--- src/rtl/seq_multiplier_pkg.sv ---
// Shared types and helpers for the sequential shift-add multiplier.
// The magnitude helper works at the widest supported width so one definition serves every WIDTH.
package mult_pkg;

    localparam int MAX_WIDTH = 32;

    typedef enum logic [1:0] {
        IDLE,
        CALC,
        FIX
    } state_t;

    // Returns |x| for a width-bit operand when signed_mode is set, otherwise x unchanged.
    // The most negative value maps to 2^(width-1), which still fits unsigned in width bits.
    function automatic logic [MAX_WIDTH-1:0] magnitude(
        input logic [MAX_WIDTH-1:0] x,
        input int                   width,
        input logic                 signed_mode
    );
        logic [MAX_WIDTH-1:0] mask;
        logic                 msb;
        mask = (width >= MAX_WIDTH) ? '1 : ((MAX_WIDTH'(1) << width) - MAX_WIDTH'(1));
        msb  = ((x >> (width - 1)) & MAX_WIDTH'(1)) != '0;
        if (signed_mode && msb) begin
            return (~x + MAX_WIDTH'(1)) & mask;
        end
        return x & mask;
    endfunction

endpackage

--- src/rtl/seq_multiplier_if.sv ---
// Request/response bundle between a requester and the sequential multiplier.
interface seq_multiplier_if #(
    parameter int WIDTH = 8
);
    logic                 start;
    logic                 signed_mode;
    logic [WIDTH-1:0]     a;
    logic [WIDTH-1:0]     b;
    logic                 busy;
    logic                 done;
    logic [2*WIDTH-1:0]   product;

    modport master (
        output start, signed_mode, a, b,
        input  busy, done, product
    );

    modport slave (
        input  start, signed_mode, a, b,
        output busy, done, product
    );
endinterface

--- src/rtl/seq_multiplier_datapath.sv ---
// Accumulator, shifting multiplicand/multiplier registers and the adder.
// Works purely on unsigned magnitudes; sign handling lives in the controller.
module shift_add_datapath #(
    parameter int WIDTH = 8
) (
    input  logic                 clk,
    input  logic                 rst_n,
    input  logic                 load_i,
    input  logic                 step_i,
    input  logic [WIDTH-1:0]     mcand_i,
    input  logic [WIDTH-1:0]     mplier_i,
    output logic [2*WIDTH-1:0]   acc_o
);

    logic [2*WIDTH-1:0] mcand_q, mcand_d;
    logic [WIDTH-1:0]   mplier_q, mplier_d;
    logic [2*WIDTH-1:0] acc_q, acc_d;

    // One multiplier bit is consumed per step; the multiplicand is pre-widened so left shifts never lose bits.
    always_comb begin
        mcand_d  = mcand_q;
        mplier_d = mplier_q;
        acc_d    = acc_q;
        if (load_i) begin
            mcand_d  = {{WIDTH{1'b0}}, mcand_i};
            mplier_d = mplier_i;
            acc_d    = '0;
        end else if (step_i) begin
            if (mplier_q[0]) begin
                acc_d = acc_q + mcand_q;
            end
            mcand_d  = mcand_q << 1;
            mplier_d = mplier_q >> 1;
        end
    end

    always_ff @(posedge clk or negedge rst_n) begin
        if (!rst_n) begin
            mcand_q  <= '0;
            mplier_q <= '0;
            acc_q    <= '0;
        end else begin
            mcand_q  <= mcand_d;
            mplier_q <= mplier_d;
            acc_q    <= acc_d;
        end
    end

    assign acc_o = acc_q;

endmodule

--- src/rtl/seq_multiplier.sv ---
// Sequential shift-add multiplier: controller, iteration counter, sign flag and product register.
// One multiplier bit per clock, constant latency of WIDTH+1 cycles from the start edge.
module seq_multiplier
    import mult_pkg::*;
#(
    parameter int WIDTH = 8
) (
    input  logic              clk,
    input  logic              rst_n,
    seq_multiplier_if.slave   bus
);

    if (WIDTH < 2 || WIDTH > MAX_WIDTH) begin : g_bad_width
        $error("seq_multiplier: WIDTH must be within 2..32");
    end

    localparam int              CW         = $clog2(WIDTH + 1);
    localparam logic [CW-1:0]   LAST_COUNT = CW'(WIDTH - 1);

    state_t               state_q;
    logic [CW-1:0]        count_q;
    logic                 neg_q;
    logic                 busy_q;
    logic                 done_q;
    logic [2*WIDTH-1:0]   product_q;

    logic                 load;
    logic                 step;
    logic [WIDTH-1:0]     mag_a;
    logic [WIDTH-1:0]     mag_b;
    logic [2*WIDTH-1:0]   acc;

    assign load  = (state_q == IDLE) && bus.start;
    assign step  = (state_q == CALC);
    assign mag_a = WIDTH'(magnitude(MAX_WIDTH'(bus.a), WIDTH, bus.signed_mode));
    assign mag_b = WIDTH'(magnitude(MAX_WIDTH'(bus.b), WIDTH, bus.signed_mode));

    shift_add_datapath #(
        .WIDTH    (WIDTH)
    ) u_datapath (
        .clk      (clk),
        .rst_n    (rst_n),
        .load_i   (load),
        .step_i   (step),
        .mcand_i  (mag_a),
        .mplier_i (mag_b),
        .acc_o    (acc)
    );

    // FIX exists so the final accumulation settles before the optional negation is registered.
    always_ff @(posedge clk or negedge rst_n) begin
        if (!rst_n) begin
            state_q   <= IDLE;
            count_q   <= '0;
            neg_q     <= 1'b0;
            busy_q    <= 1'b0;
            done_q    <= 1'b0;
            product_q <= '0;
        end else begin
            case (state_q)
                IDLE: begin
                    done_q <= 1'b0;
                    if (bus.start) begin
                        neg_q   <= bus.signed_mode & (bus.a[WIDTH-1] ^ bus.b[WIDTH-1]);
                        count_q <= '0;
                        busy_q  <= 1'b1;
                        state_q <= CALC;
                    end
                end
                CALC: begin
                    count_q <= count_q + 1'b1;
                    if (count_q == LAST_COUNT) begin
                        state_q <= FIX;
                    end
                end
                FIX: begin
                    product_q <= neg_q ? (~acc + 1'b1) : acc;
                    done_q    <= 1'b1;
                    busy_q    <= 1'b0;
                    state_q   <= IDLE;
                end
                default: begin
                    state_q <= IDLE;
                end
            endcase
        end
    end

    assign bus.busy    = busy_q;
    assign bus.done    = done_q;
    assign bus.product = product_q;

endmodule
--- src/flat_wrapper.sv ---
// flat-port wrapper written by rule: the top's interface ports become plain ports
module seq_multiplier_flat import mult_pkg::*;
#(
    parameter int WIDTH = 8
)
  (clk, rst_n, bus_start, bus_signed_mode, bus_a, bus_b, bus_busy, bus_done, bus_product);
  seq_multiplier_if #(.WIDTH(WIDTH)) bus_i ();
  input  logic clk;
  input  logic rst_n;
  input wire logic [$bits(bus_i.start)-1:0] bus_start;
  input wire logic [$bits(bus_i.signed_mode)-1:0] bus_signed_mode;
  input wire logic [$bits(bus_i.a)-1:0] bus_a;
  input wire logic [$bits(bus_i.b)-1:0] bus_b;
  output wire logic [$bits(bus_i.busy)-1:0] bus_busy;
  output wire logic [$bits(bus_i.done)-1:0] bus_done;
  output wire logic [$bits(bus_i.product)-1:0] bus_product;
  assign bus_i.start = bus_start;
  assign bus_i.signed_mode = bus_signed_mode;
  assign bus_i.a = bus_a;
  assign bus_i.b = bus_b;
  assign bus_busy = bus_i.busy;
  assign bus_done = bus_i.done;
  assign bus_product = bus_i.product;
  seq_multiplier #(.WIDTH(WIDTH)) u_core (.clk(clk), .rst_n(rst_n), .bus(bus_i));
endmodule
--- config.mk ---
export PLATFORM = asap7
export DESIGN_NAME = seq_multiplier_flat
export DESIGN_NICKNAME = d
export VERILOG_FILES = /design/src/rtl/seq_multiplier_pkg.sv /design/src/rtl/seq_multiplier_if.sv /design/src/rtl/seq_multiplier_datapath.sv /design/src/rtl/seq_multiplier.sv /design/src/flat_wrapper.sv
export SDC_FILE = /design/constraint.sdc
export NUM_CORES = 1
export LEC_CHECK = 0
export BUFFER_PORTS_ARGS = -buffer_cell BUFx4_ASAP7_75t_R
export CELL_PAD_IN_SITES_DETAIL_PLACEMENT = 0
export CELL_PAD_IN_SITES_GLOBAL_PLACEMENT = 1
export CORE_ASPECT_RATIO = 0.6
export CORE_MARGIN = 1
export CORE_UTILIZATION = 30
export CORNER = WC
export DETAILED_ROUTE_END_ITERATION = 8
export GPL_TIMING_DRIVEN = 0
export PLACE_DENSITY_LB_ADDON = 0.08
export RECOVER_POWER = 50
export SKIP_CTS_REPAIR_TIMING = 1
export SLEW_MARGIN = 10
export SYNTH_ARGS = -nofsm -noshare
export SYNTH_HDL_FRONTEND = slang
export SYNTH_HIERARCHICAL = 1
export SYNTH_MINIMUM_KEEP_SIZE = 0
export SYNTH_SLANG_ARGS = --single-unit
--- constraint.sdc ---
# times in ps, capacitances in fF
create_clock -name clk -period 1468 [get_ports clk]
set_clock_uncertainty 5 [all_clocks]
set_input_delay 293.6 -clock clk [delete_from_list [all_inputs] [get_ports clk]]
set_output_delay 293.6 -clock clk [all_outputs]
set_load 2 [all_outputs]
# --- Word-level counts from Yosys, hierarchy flattened ---
# Cells that the tools add are included.
# W data, S select, Z words.
word_totals:
  regBits: 65
  latch_bits: 0
  ram_bits: 0
  rom_bits: 0
  input_bits: 20
  output_inout_bits: 18
  elab_cells: 59
  n_memories: 0
classes:
  add_sub_neg: 5
  mul: 0
  div: 0
  magnitude_cmp: 0
  n_eq_ne: 5
  shifts: 0
  muxes: 22
  bitwise_logic: 5
  n_reduce_logical: 13
ops:
  columns: ["op", "count"]
  rows:
  - ["$mux W16", 6]
  - ["$mux W8", 6]
  - ["$add A16 B1 Y16 const B", 1]
  - ["$add A16 B16 Y16", 1]
  - ["$add A8 B1 Y8 const B", 2]
  - ["$not A16 Y16", 1]
  - ["$not A8 Y8", 2]
  - ["$reduce_and A2 Y1", 5]
  - ["$pmux W4 S2", 1]
  - ["$reduce_bool A2 Y1", 4]
  - ["$add A4 B1 Y4 const B", 1]
  - ["$eq A4 B3 Y1 const B", 1]
  - ["$mux W2", 2]
  - ["$mux W4", 1]
  - ["$ne A2 B2 Y1 const B", 2]
  - ["$pmux W1 S2", 2]
  - ["$pmux W2 S2", 1]
  - ["$logic_and A1 B1 Y1", 3]
  - ["$mux W1", 3]
  - ["$eq A2 B1 Y1 const B", 1]
  - ["$eq A2 B2 Y1 const B", 1]
  - ["$logic_not A2 Y1", 1]
  - ["$and A1 B1 Y1", 1]
  - ["$xor A1 B1 Y1", 1]

# --- Logic depth before layout (Yosys ltp) ---
# Gate-level depths: netlist (run 1).
depth:
  ltp_word: 5
  depth_mapped: 10
  depth_no_buf: 9

# --- Modules after synthesis ---
# Netlist (run 1), hierarchy kept.
by_module_without_submodules:
  columns: ["module", "n_inst", "cells_per_inst", "area_each_um2", "seq_area_each_um2"]
  rows:
  - ["shift_add_datapath", 1, 346, 45.285, 15.163]
  - ["seq_multiplier", 1, 203, 27.265, 9.477]

# --- Worst setup path before layout (run 1) ---
# Ideal clock, no wire load.
synth_path:
  path_kind: "input to register"
  from: "input bus_start"
  to: "register u_core.u_datapath.acc_q[14] (netlist: u_core/u_datapath/acc_o[14])"
  setup_time_ps: 34.5
  arrival_ps: 585.4
  required_ps: 1428.5
  setup_slack_ps: 843.1
  cell_stages: 7
  path_buffers: 1
  path_cell_list: "AND3x1 -> BUFx2 -> OR3x1 -> OR3x1 -> OR4x1 -> OAI21x1 -> AO211x2"
synth_via:
  elab_chain_len: 3
  elab_cells_between_ends: 5
  classes_between: "mux: 1; reduce/logical: 4"
synth_lines:
  columns: ["item", "line_no", "rtl"]
  rows:
  - ["start: declaration", "flat_wrapper.sv:10", "input wire logic [$bits(bus_i.start)-1:0] bus_start;"]
  - ["$logic_and A1 B1 Y1 (*)", "seq_multiplier.sv:33", "assign load = (state_q == IDLE) && bus.start;"]
  - ["net u_core.load", "seq_multiplier.sv:27", "logic load;"]
  - ["$reduce_bool A2 Y1 (no line)", null, null]
  - ["$reduce_and A2 Y1 (no line)", null, null]
  - ["end signal: assignment", "seq_multiplier_datapath.sv:41", "acc_q <= '0;"]
  - ["end signal: assignment", "seq_multiplier_datapath.sv:45", "acc_q <= acc_d;"]
  - ["end: declaration", "seq_multiplier_datapath.sv:17", "logic [2*WIDTH-1:0] acc_q, acc_d;"]
# Mark *: on every way through the listed nets, which the timed path passes. The rest lies on a longest branch.
# A chain may end at the register's enable or synchronous reset.

# --- Worst setup path after layout (run 1) ---
layout_path:
  from: "register u_core.state_q[0]"
  to: "register u_core.u_datapath.acc_q[14] (netlist: u_core/u_datapath/acc_o[14])"
layout_via:
  elab_cells_between_ends: 7
  classes_between: "eq/ne: 1; mux: 1; reduce/logical: 5"
layout_lines:
  columns: ["item", "line_no", "rtl"]
  rows:
  - ["start: declaration", "seq_multiplier.sv:20", "state_t state_q;"]
  - ["start signal: assignment", "seq_multiplier.sv:53", "state_q <= IDLE;"]
  - ["start signal: assignment", "seq_multiplier.sv:67", "state_q <= CALC;"]
  - ["start signal: assignment", "seq_multiplier.sv:73", "state_q <= FIX;"]
  - ["$eq A2 B1 Y1", "seq_multiplier.sv:34", "assign step = (state_q == CALC);"]
  - ["net u_core.step", "seq_multiplier.sv:28", "logic step;"]
  - ["$reduce_bool A2 Y1 (no line)", null, null]
  - ["$reduce_and A2 Y1 (no line)", null, null]
# The timed path passes the listed nets, and every way through them passes these cells.

==> results_tabular.tex, run 1 <==
\begin{tabular}{lr}
\hline
Metric & Value \\
\hline
\multicolumn{2}{l}{\textbf{Status}} \\
Result of the run & finished, final reports clean \\
\multicolumn{2}{l}{\textbf{CTS}} \\
Number of buffers created by CTS & 9 \\
Longest Clk Path Bufs & 2 \\
Max H-tree Level & 3 \\
Later-pin clock latency in the skew report & $\sim$96 ps \\
Library cell used as clock root buffer & BUFx4 \\
Post-CTS clock slew at the launch and capture registers of the worst setup and hold paths & about 35 ps \\
TritonCTS clock tree & done \\
Sink Count & 65 \\
\multicolumn{2}{l}{\textbf{Pwr}} \\
Share of power burned in combinational logic & about two thirds \\
Int Pwr & 210.0 uW \\
Seq pwr share & 22.6\% \\
Sw Ratio & between 40\% and 50\% \\
Cell leakage power & between 800 and 900 nW \\
Relative contribution of the clock network to total power & roughly a tenth \\
NetSw & approximately 140 uW \\
Power per Cell Area & about 4200 mW/mm2 \\
Worst voltage drop across the vdd grid & about 0.83 mV \\
\multicolumn{2}{l}{\textbf{Timing}} \\
RSZ-0062 raised after global routing & no \\
Post-route clock period utilization & between 40\% and 50\% \\
Highest attainable clock frequency & roughly 1600 MHz \\
Setup violations, final & 0 \\
Max-slew headroom & 35.40\% \\
Slew Limit Fails & 0 \\
Final worst path period need & 628.6 ps \\
Final-report hold violation count & 0 \\
Accumulated negative setup slack & 0 ps \\
Actual transition at the worst max-transition pin & 206.7 ps \\
Post-layout worst setup margin & 839.4 ps \\
\multicolumn{2}{l}{\textbf{Placement}} \\
Placed wire-length estimate & around 1.3 mm \\
GP Congestion & between 0.5 and 0.6 \\
Post-Place Setup Slack & $\sim$750 ps \\
Number of input and output port buffers inserted & 37 \\
\multicolumn{2}{l}{\textbf{Worst setup path}} \\
Worst path max stage delay & roughly 100 ps \\
CP Capture Type & flop \\
Worst reg2reg setup slack & between 800 and 900 ps \\
Critical-path maximum fanout & 10 \\
Required time of the critical path & about 1500 ps \\
Arrival time worst endpoint & slightly below 700 ps \\
Critical path start-end classification & flop to flop \\
Combined buffer and inverter count along the critical path & 4 \\
Critical path launch point type & flop \\
CP cell instances & BUFx2 -> INVx1 -> AND2x2 -> BUFx2 -> INVx1 -> OR3x1 -> OR3x1 -> OR4x1 -> OAI21x1 -> AO211x2 \\
Cell family with the largest share of critical-path delay & simple AND/OR/NAND/NOR gates \\
Worst-path cell with the longest stage delay & DFFASRHQNx1 \\
\multicolumn{2}{l}{\textbf{Logic synthesis}} \\
Proportion of synthesized chip area in sequential cells & between 30\% and 40\% \\
Post-synth top area cell & DFFASRHQNx1 \\
Commonest register cell after synthesis & DFFASRHQNx1 \\
Fraction of registers with async set/reset & 100.0\% \\
Synthesized area & between 70 and 80 um2 \\
Synthesis Warnings & 34 \\
Library cells used by synthesis & 37 \\
Cell types with the largest area share after synthesis & DFFASRHQNx1 (34\%), XOR2x2 (7.3\%), NAND2x1 (4.8\%), OA211x2 (4.8\%), OA21x2 (4.6\%) \\
Cell count after synthesis & 549 \\
Number of storage elements in the synthesis netlist & between 60 and 70 \\
Average footprint of a synthesized cell & $\sim$0.13 um2 \\
Share of Yosys cell area claimed by the top area cell type & roughly a third \\
\multicolumn{2}{l}{\textbf{Layout}} \\
Synthesis-to-finish area growth & 15.43\% \\
Number of diodes added for antenna fixing & 0 \\
Fraction of final layout cells with drive strength greater than 1 & 40.18\% \\
Filler cell count & $\sim$1,200 \\
Fin nets & between 600 and 700 \\
\multicolumn{2}{l}{\textbf{Drt}} \\
Vias after detailed routing & 5,405 \\
Post-DRT Antenna Nets & 0 \\
Routed wirelength normalized by instance count & between 2 and 2.5 um \\
First DRT Iteration DRCs & 124 \\
Number of optimization iterations in the first detailed-route pass & 4 \\
DRT Wirelength & between 1.5 and 2 mm \\
Per-cell via count in the routed design & 7.159 \\
Post-detailed-route DRC marker count & 0 \\
\multicolumn{2}{l}{\textbf{GRT}} \\
Vias in the first global route & about 5,000 \\
GRT Util Overall & roughly 7\% \\
Largest net degree at the start of global routing & 66 \\
Total congestion overflow after global routing & 0 \\
First-pass GRT wire length & $\sim$2.6 mm \\
\multicolumn{2}{l}{\textbf{Die}} \\
Initial Utilization & between 30\% and 40\% \\
Chip Height & between 10 and 15 um \\
Core Region & approximately 240 um2 \\
Count of standard-cell rows & 44 \\
Floorplan die width & around 22 um \\
Number of ports placed on the die boundary & 38 \\
Total die area & roughly 310 um2 \\
\multicolumn{2}{l}{\textbf{Hold path}} \\
Classification of the worst-slack hold path & flop to flop \\
\multicolumn{2}{l}{\textbf{Flow run}} \\
Max-capacitance violation count & 0 \\
\hline
\end{tabular}
flip-flops by register name, summed over array words and instances, names as in the netlist:
signal                      cells
u_core/bus.product             16
u_core/u_datapath/acc_o        16
u_core/u_datapath/mcand_q      16
u_core/u_datapath/mplier_q      8
u_core/count_q                  4
u_core/state_q                  2
u_core/bus.busy                 1
u_core/bus.done                 1
u_core/neg_q                    1
worst paths after layout:
check / startpoint / to / cells after the start
max in group asynchronous: rst_n / u_core/u_datapath/acc_o[3] / 2
worst min register to register: u_core/bus.product[13] / u_core/bus.product[13] / 1
min in group asynchronous: rst_n / u_core/u_datapath/acc_o[12] / 1
worst min-delay path: u_core/bus.product[13] / u_core/bus.product[13] / 1
worst max register to register: u_core/state_q[0] / u_core/u_datapath/acc_o[14] / 10
worst max-delay path: u_core/state_q[0] / u_core/u_datapath/acc_o[14] / 10
power groups by stage:
| stage | Clock, mW | Sequential, mW | Combinational, mW |
|---|---|---|---|
| finish | 0.0354 | 0.0802 | 0.239 |
| global route | 0.0377 | 0.0816 | 0.252 |
| CTS | 0.0363 | 0.0804 | 0.240 |
| detailed placement | 0 | 0.0815 | 0.240 |
| global placement | 0 | 0.0813 | 0.239 |
| floorplan | 0 | 0.0791 | 0.205 |
cells by family (layout without fill, tap and decap cells):
kind of cell | Yosys count | count (layout) | synth area share [%]
buffers and inverters | 108 | 163 | 8.762
AO/OA/AOI/OAI | 151 | 151 | 24.06
flip-flops | 65 | 65 | 33.96
other | 2 | 65 | 0.1206
adder cells (fa/ha/maj) | 12 | 12 | 2.271
AND/OR/NAND/NOR | 165 | 165 | 20.66
XOR/XNOR | 46 | 46 | 10.17
layout make-up:
type / instances / area, um2 / share of cell area [%]
multi-input cells: 374 / 41.47 / 49.51
flip-flops and latches: 65 / 24.64 / 29.42
repair buffers: 39 / 3.893 / 4.648
plain buffers: 43 / 3.441 / 4.109
inverters: 65 / 2.843 / 3.395
tie cells: 65 / 2.843 / 3.395
well taps: 88 / 2.566 / 3.064
clock buffers: 14 / 1.881 / 2.246
clock inverters: 2 / 0.1750 / 0.2089
synth_stat cells (all sizes together) (12+ instances only):
library cell and instances:
OR3 18, AOI21 13, XNOR2 13, OA211 30, DFFASRHQN 65, BUF 43, NAND2 40, AND3 25
OR4 16, NOR2 12, OA21 33, OR2 16, AO21 38, AND2 24, XOR2 33, INV 65
per-stage QoR:
| step | hold slack (ps) | power [mW] | util (%) | cells | cell area, um2 |
|---|---|---|---|---|---|
| after CTS | 87.75 | 0.3570 | 35.17 | 753 | 83.70 |
| final | 85.94 | 0.3549 | 35.19 | 755 | 83.75 |
| after global placement | 87.87 | 0.3199 | 34.31 | 737 | 81.65 |
| after floorplan | 82.52 | 0.2844 | - | 612 | 75.31 |
| after global routing | 91.18 | 0.3711 | 35.19 | 755 | 83.75 |
| after detailed placement | 87.84 | 0.3210 | 34.31 | 737 | 81.65 |
placed cells by master (no fill, tap or decap), drive strengths merged, types with 24 or more instances in the layout:
cell type and n:
DFFASRHQN 65, OA21 33, TIEHI 65, AND3 25
INV 67, NAND2 40, OA211 30, AO21 38
BUF 96, XOR2 33, AND2 24
per-layer routing:
metal | vias to the layer above | global-route usage [%] | routed length [um] | share of wire, %
M6 | 0 | 0 | 0 | 0
M2 | 3116 | 18.88 | 879 | 50
M5 | 0 | 1.698 | 47 | 2.7
M3 | 215 | 11.65 | 736 | 42
M7 | - | 0 | 0 | 0
M1 | 2028 | - | - | -
M4 | 46 | 1.934 | 80 | 4.6
No activity file was read; power rests on OpenSTA's default activity.
==> run 2: changes to the inputs <==
--- a/config.mk
+++ b/config.mk
@@ -5,6 +5,7 @@
 export SDC_FILE = /design/constraint.sdc
 export NUM_CORES = 1
 export LEC_CHECK = 0
+export ABC_AREA = 1
 export BUFFER_PORTS_ARGS = -buffer_cell BUFx4_ASAP7_75t_R
 export CELL_PAD_IN_SITES_DETAIL_PLACEMENT = 0
 export CELL_PAD_IN_SITES_GLOBAL_PLACEMENT = 1
==> constraint.sdc (replaced) <==
# times in ps, capacitances in fF
create_clock -name clk -period 630 [get_ports clk]
set_clock_uncertainty 5 [all_clocks]
set_input_delay 126 -clock clk [delete_from_list [all_inputs] [get_ports clk]]
set_output_delay 126 -clock clk [all_outputs]
set_load 2 [all_outputs]
==> results_tabular.tex, run 2 <==
\begin{tabular}{lr}
\hline
Metric & Value \\
\hline
\multicolumn{2}{l}{\textbf{Logic synthesis}} \\
Fraction of registers with async set/reset & between 90\% and 100\% \\
Leading cell type by number of instances after synthesis & INVx1 \\
Synthesis Warnings & 34 \\
Commonest register cell after synthesis & DFFASRHQNx1 \\
Library cells used by synthesis & 38 \\
Share of Yosys cell area claimed by the top area cell type & about a third \\
Average footprint of a synthesized cell & roughly 0.13 um2 \\
Cell types with the largest area share after synthesis & DFFASRHQNx1 (34\%), OAI21x1 (7.1\%), INVx1 (7.0\%), NOR2x1 (7.0\%), NAND2x1 (6.2\%) \\
Most frequent cells after synthesis & INVx1 (116), DFFASRHQNx1 (65), NOR2x1 (58) \\
Cell count after synthesis & 568 \\
Post-synth top area cell & DFFASRHQNx1 \\
Number of storage elements in the synthesis netlist & between 60 and 70 \\
Synthesized area & 72.33 um2 \\
Proportion of synthesized chip area in sequential cells & around a third \\
\multicolumn{2}{l}{\textbf{CTS}} \\
TritonCTS clock tree & done \\
Later-pin clock latency in the skew report & approximately 96 ps \\
Sink Count & between 60 and 70 \\
Post-CTS clock slew at the launch and capture registers of the worst setup and hold paths & about 38 ps \\
Max H-tree Level & 3 \\
Library cell used as clock root buffer & BUFx4 \\
Number of buffers created by CTS & 9 \\
Longest Clk Path Bufs & 2 \\
\multicolumn{2}{l}{\textbf{Worst setup path}} \\
Critical-path maximum fanout & 12 \\
Required time of the critical path & 693 ps \\
Critical path start-end classification & flop to flop \\
CP Capture Type & flop \\
Arrival time worst endpoint & 612 ps \\
Critical path launch point type & flop \\
\multicolumn{2}{l}{\textbf{Timing}} \\
RSZ-0062 raised after global routing & no \\
Highest attainable clock frequency & about 1800 MHz \\
Final worst path period need & approximately 550 ps \\
Max-slew headroom & roughly a third \\
Slew Limit Fails & 0 \\
Post-layout worst setup margin & approximately 80 ps \\
Accumulated negative setup slack & 0 ps \\
Setup violations, final & 0 \\
Actual transition at the worst max-transition pin & between 200 and 250 ps \\
Final-report hold violation count & 0 \\
Post-route clock period utilization & 87.15\% \\
\multicolumn{2}{l}{\textbf{Die}} \\
Initial Utilization & between 30 and 40\% \\
Core Region & $\sim$240 um2 \\
Number of ports placed on the die boundary & 38 \\
Chip Height & between 10 and 15 um \\
Total die area & a little over 300 um2 \\
Count of standard-cell rows & 44 \\
Floorplan die width & about 22 um \\
\multicolumn{2}{l}{\textbf{Drt}} \\
Post-DRT Antenna Nets & 0 \\
Routed wirelength normalized by instance count & a little under 2 um \\
Per-cell via count in the routed design & roughly 6.3 \\
DRT Wirelength & 1.522 mm \\
Post-detailed-route DRC marker count & 0 \\
First DRT Iteration DRCs & 90 \\
Number of optimization iterations in the first detailed-route pass & 3 \\
Vias after detailed routing & approximately 4,900 \\
\multicolumn{2}{l}{\textbf{Placement}} \\
Placed wire-length estimate & between 1 and 1.5 mm \\
GP Congestion & about 0.55 \\
Post-place instance area & a little over 80 um2 \\
Number of input and output port buffers inserted & 36 \\
Post-Place Setup Slack & between 70 and 80 ps \\
\multicolumn{2}{l}{\textbf{GRT}} \\
First-pass GRT wire length & between 2 and 2.5 mm \\
Largest net degree at the start of global routing & 66 \\
Vias in the first global route & around 4,500 \\
GRT Util Overall & about 6.3\% \\
Total congestion overflow after global routing & 0 \\
\multicolumn{2}{l}{\textbf{Layout}} \\
Post-route cell area & roughly 83 um2 \\
Synthesis-to-finish area growth & 15.12\% \\
Commonest non-fill, non-tap cell in the layout & INVx1 \\
Filler cell count & approximately 1,200 \\
Commonest cells after routing, fill and taps aside & INVx1 (117), DFFASRHQNx1 (65), TIEHIx1 (65), NOR2x1 (59), NAND2x1 (51) \\
Fraction of final layout cells with drive strength greater than 1 & approximately a quarter \\
Fin nets & around 700 \\
Number of diodes added for antenna fixing & 0 \\
\multicolumn{2}{l}{\textbf{Pwr}} \\
Power per Cell Area & between 8000 and 9000 mW/mm2 \\
Cell leakage power & between 800 and 900 nW \\
Worst voltage drop across the vdd grid & roughly 1.8 mV \\
\multicolumn{2}{l}{\textbf{Status}} \\
Result of the run & finished, final reports clean \\
\multicolumn{2}{l}{\textbf{Flow run}} \\
Max-capacitance violation count & 0 \\
\multicolumn{2}{l}{\textbf{Hold path}} \\
Classification of the worst-slack hold path & input port to asynchronous set/reset pin \\
\hline
\end{tabular}
-- run 2: cell types whose count changed in the layout (fill, tap and decap cells not counted), moves of 15 or more --
cell     change
OR4x1       -15
OAI21x1     +34
OA211x2     -29
NOR2x1      +47
BUFx2       -20
OA21x2      -31
OR3x1       -18
INVx1       +52
AOI21x1     +16
-- run 2: where the power goes --
part,switching [mW],internal [mW]
Sequential,0.0392,0.140
Combinational,0.243,0.196
Clock,0.0393,0.0317
-- run 2: cells by family after synthesis --
group / Yosys count / synth area share [%]
adders and majority gates: 1 / 0.2822
and+or+nand+nor: 170 / 22.58
DFF: 65 / 34.07
other: 2 / 0.1209
xor gates and xnor gates: 45 / 10.12
AOI/OAI and AO/OA: 143 / 22.92
buffers and inverters: 142 / 9.917
-- run 2: critical path: stages, from the launching register on --
cell and delay, ps:
DFFASRHQNx1 124, INVx1 67, NOR2x1 86, INVx1 50, NOR2x1 36, NOR2x1 39, BUFx3 62, AO22x1 47
-- run 2: final timing paths --
path                                                     from                            end  slack [ps]  cells after the start
worst max register to register              u_core/state_q[1]     u_core/u_datapath/acc_o[6]          81                      7
worst min-delay path                                    rst_n  u_core/u_datapath/mcand_q[11]          26                      1
min in group clk                                     bus_a[0]   u_core/u_datapath/mcand_q[0]          68                      2
worst min register to register  u_core/u_datapath/mplier_q[1]  u_core/u_datapath/mplier_q[1]          90                      1
worst max-delay path                        u_core/state_q[1]     u_core/u_datapath/acc_o[6]          81                      7
max in group asynchronous                               rst_n         u_core/bus.product[12]         292                      3
-- run 2: metrics by stage --
stage | instances | total power, mW | util (%) | hold WS (ps)
finish | 773 | 0.6907 | 35.08 | 25.66
global placement | 755 | 0.6257 | 34.26 | 89.73
detailed placement | 755 | 0.6274 | 34.26 | 90.99
global route | 773 | 0.7283 | 35.08 | 17.93
CTS | 771 | 0.6994 | 35.07 | 63.48
floorplan | 631 | 0.5526 | - | 82.70
-- run 2: final cells by class --
cell class,instances,area (um2),share of cell area [%]
buffer,19,1.604,1.926
clock buffer,11,1.268,1.523
clock inverter,5,0.6561,0.7880
inverter,123,5.526,6.636
multi-input combinational,359,40.37,48.49
sequential,65,24.64,29.59
tap,88,2.566,3.082
tie,65,2.843,3.414
timing repair buffer,38,3.791,4.553
-- run 2: metal layers --
layer  vias up  wire length (um)  track usage, %
M1        1923                 -               -
M2        2753               814           17.93
M3         167               585           9.634
M4          37                92           2.246
M5           0                29           1.368
M6           0                 0               0
M7           -                 0               0
==> run 3: changes to the inputs <==
--- a/config.mk
+++ b/config.mk
@@ -6,14 +6,14 @@
 export NUM_CORES = 1
 export LEC_CHECK = 0
 export ABC_AREA = 1
-export BUFFER_PORTS_ARGS = -buffer_cell BUFx4_ASAP7_75t_R
 export CELL_PAD_IN_SITES_DETAIL_PLACEMENT = 0
 export CELL_PAD_IN_SITES_GLOBAL_PLACEMENT = 1
 export CORE_ASPECT_RATIO = 0.6
 export CORE_MARGIN = 1
-export CORE_UTILIZATION = 30
+export CORE_UTILIZATION = 40
 export CORNER = WC
 export DETAILED_ROUTE_END_ITERATION = 8
+export DONT_BUFFER_PORTS = 1
 export GPL_TIMING_DRIVEN = 0
 export PLACE_DENSITY_LB_ADDON = 0.08
 export RECOVER_POWER = 50
==> results_tabular.tex, run 3 (synthesized netlist as in run 2, its figures left out) <==
\begin{tabular}{lr}
\hline
Metric & Value \\
\hline
\multicolumn{2}{l}{\textbf{Drt}} \\
Highest metal layer used by the detailed router & M5 \\
First DRT Iteration DRCs & about 110 \\
DRT Wirelength & about 1.4 mm \\
Wire length the detailed router placed on M2 & roughly 730 um \\
Per-cell via count in the routed design & 6.641 \\
Vias after detailed routing & approximately 4,800 \\
Routed wirelength normalized by instance count & 1.957 um \\
Routed M4 length & 109 um \\
Number of optimization iterations in the first detailed-route pass & 3 \\
Routed wire length on M3 & $\sim$560 um \\
Post-detailed-route DRC marker count & 0 \\
Post-DRT Antenna Nets & 0 \\
\multicolumn{2}{l}{\textbf{Layout}} \\
Sequential cell area & 24.64 um2 \\
Number of diodes added for antenna fixing & 0 \\
Synthesis-to-finish area growth & 9.495\% \\
Commonest non-fill, non-tap cell in the layout & INVx1 \\
Commonest cells after routing, fill and taps aside & INVx1 (117), DFFASRHQNx1 (65), TIEHIx1 (65), NOR2x1 (59), NAND2x1 (51) \\
Fraction of final layout cells with drive strength greater than 1 & 19.44\% \\
Fin nets & roughly 660 \\
Filler cell count & 938 \\
Final standard cell utilization of the core & 44.53\% \\
Multi-input gate area & between 40 and 50 um2 \\
\multicolumn{2}{l}{\textbf{Placement}} \\
Number of input and output port buffers inserted & 0 \\
Placed wire-length estimate & about 1.1 mm \\
GP Congestion & 0.5566 \\
\multicolumn{2}{l}{\textbf{Die}} \\
Core Region & approximately 180 um2 \\
Total die area & around 240 um2 \\
Count of standard-cell rows & 38 \\
Number of ports placed on the die boundary & 38 \\
Floorplan die width & just under 20 um \\
Initial Utilization & about two fifths \\
Chip Height & around 12 um \\
\multicolumn{2}{l}{\textbf{Timing}} \\
Final worst path period need & around 540 ps \\
RSZ-0062 raised after global routing & no \\
Accumulated negative setup slack & 0 ps \\
Highest attainable clock frequency & 1847 MHz \\
Worst hold slack across all endpoints & $\sim$29 ps \\
Max-slew headroom & -50.60\% \\
Final-report hold violation count & 0 \\
Setup violations, final & 0 \\
Slew Limit Fails & 66 \\
Actual transition at the worst max-transition pin & roughly 480 ps \\
Post-route clock period utilization & a little under nine tenths \\
\multicolumn{2}{l}{\textbf{Hold path}} \\
Cells on Worst Hold Path & 1 \\
Hold worst-path end & u\_core/u\_datapath/mcand\_q[0] \\
Classification of the worst-slack hold path & input port to flop \\
Min-Delay Startpoint & bus\_a[0] \\
\multicolumn{2}{l}{\textbf{Worst setup path}} \\
Launch instance of the worst register-to-register path & u\_core/state\_q[0] \\
Worst reg2reg setup slack & approximately 89 ps \\
Endpoint of the worst-slack reg-to-reg timing path & u\_core/u\_datapath/acc\_o[4] \\
Required time of the critical path & $\sim$690 ps \\
Arrival time worst endpoint & 602 ps \\
Critical path launch point type & flop \\
Critical-path maximum fanout & 10 \\
R2r worst-path depth & 9 \\
Critical path start-end classification & flop to flop \\
CP Capture Type & flop \\
\multicolumn{2}{l}{\textbf{CTS}} \\
Max H-tree Level & 3 \\
Longest Clk Path Bufs & 2 \\
Sink Count & 65 \\
Later-pin clock latency in the skew report & between 90 and 100 ps \\
Number of buffers created by CTS & 9 \\
TritonCTS clock tree & done \\
Library cell used as clock root buffer & BUFx4 \\
Post-CTS clock slew at the launch and capture registers of the worst setup and hold paths & approximately 38 ps \\
\multicolumn{2}{l}{\textbf{Pwr}} \\
Total power of the final layout & about 670 uW \\
Cell leakage power & between 700 and 800 nW \\
Power per Cell Area & between 8000 and 9000 mW/mm2 \\
Worst voltage drop across the vdd grid & roughly 1.9 mV \\
\multicolumn{2}{l}{\textbf{GRT}} \\
GRT Util Overall & 7.616\% \\
Vias in the first global route & approximately 4,400 \\
Total congestion overflow after global routing & 0 \\
Largest net degree at the start of global routing & between 60 and 70 \\
First-pass GRT wire length & 2.257 mm \\
\multicolumn{2}{l}{\textbf{Flow run}} \\
Max-capacitance violation count & 0 \\
\multicolumn{2}{l}{\textbf{Status}} \\
Result of the run & finished with violations \\
Failing checks & max-slew violations \\
\hline
\end{tabular}
## run 3: power by group
group | internal [mW] | switching [mW]
clock | 0.0300 | 0.0417
sequential | 0.140 | 0.0384
combinational | 0.180 | 0.239
## run 3: area by class of cell
class | count | share of cell area (%)
plain buffers | 19 | 2.025
clock buffers | 10 | 1.418
clock inverters | 6 | 1.013
inverters | 123 | 6.977
multi-input cells | 359 | 50.98
flip-flops and latches | 65 | 31.11
well taps | 76 | 2.798
tie cells | 65 | 3.590
repair buffers | 1 | 0.09205
## run 3: worst max-delay path by stage
stage / start / endpoint / cells past startpoint
floorplan: u_core/state_q[0] / u_core/u_datapath/acc_o[4] / 9
finish: u_core/state_q[0] / u_core/u_datapath/acc_o[4] / 9
CTS: u_core/state_q[0] / u_core/u_datapath/acc_o[4] / 9
detailed placement: u_core/state_q[0] / u_core/u_datapath/acc_o[4] / 9
global placement: u_core/state_q[0] / u_core/u_datapath/acc_o[4] / 9
global route: u_core/state_q[1] / u_core/u_datapath/acc_o[8] / 8
## run 3: per-layer routing
| metal | global-route usage (%) | vias up |
|---|---|---|
| M2 | 21.37 | 2743 |
| M6 | 0 | 0 |
| M1 | - | 1853 |
| M7 | 0 | - |
| M4 | 2.842 | 26 |
| M5 | 1.452 | 0 |
| M3 | 12.09 | 186 |
## run 3: through the flow
| stage | setup WS (ps) | std cells | instance area, um2 |
|---|---|---|---|
| final | 88.61 | 724 | 79.20 |
| after global routing | 53.55 | 724 | 79.20 |
| after CTS | 90.44 | 723 | 79.23 |
| after detailed placement | 100.6 | 707 | 77.30 |
| after global placement | 96.21 | 707 | 77.30 |
| after floorplan | 155.8 | 631 | 75.09 |
## run 3: worst max-delay path, cell delays in order, from the launching register on
cell and delay (ps):
DFFASRHQNx1 97, BUFx2 54, AND3x1 33, BUFx2 37
BUFx2 53, INVx3 34, AND3x1 60, BUFx5 58
AO32x1 48, BUFx2 31
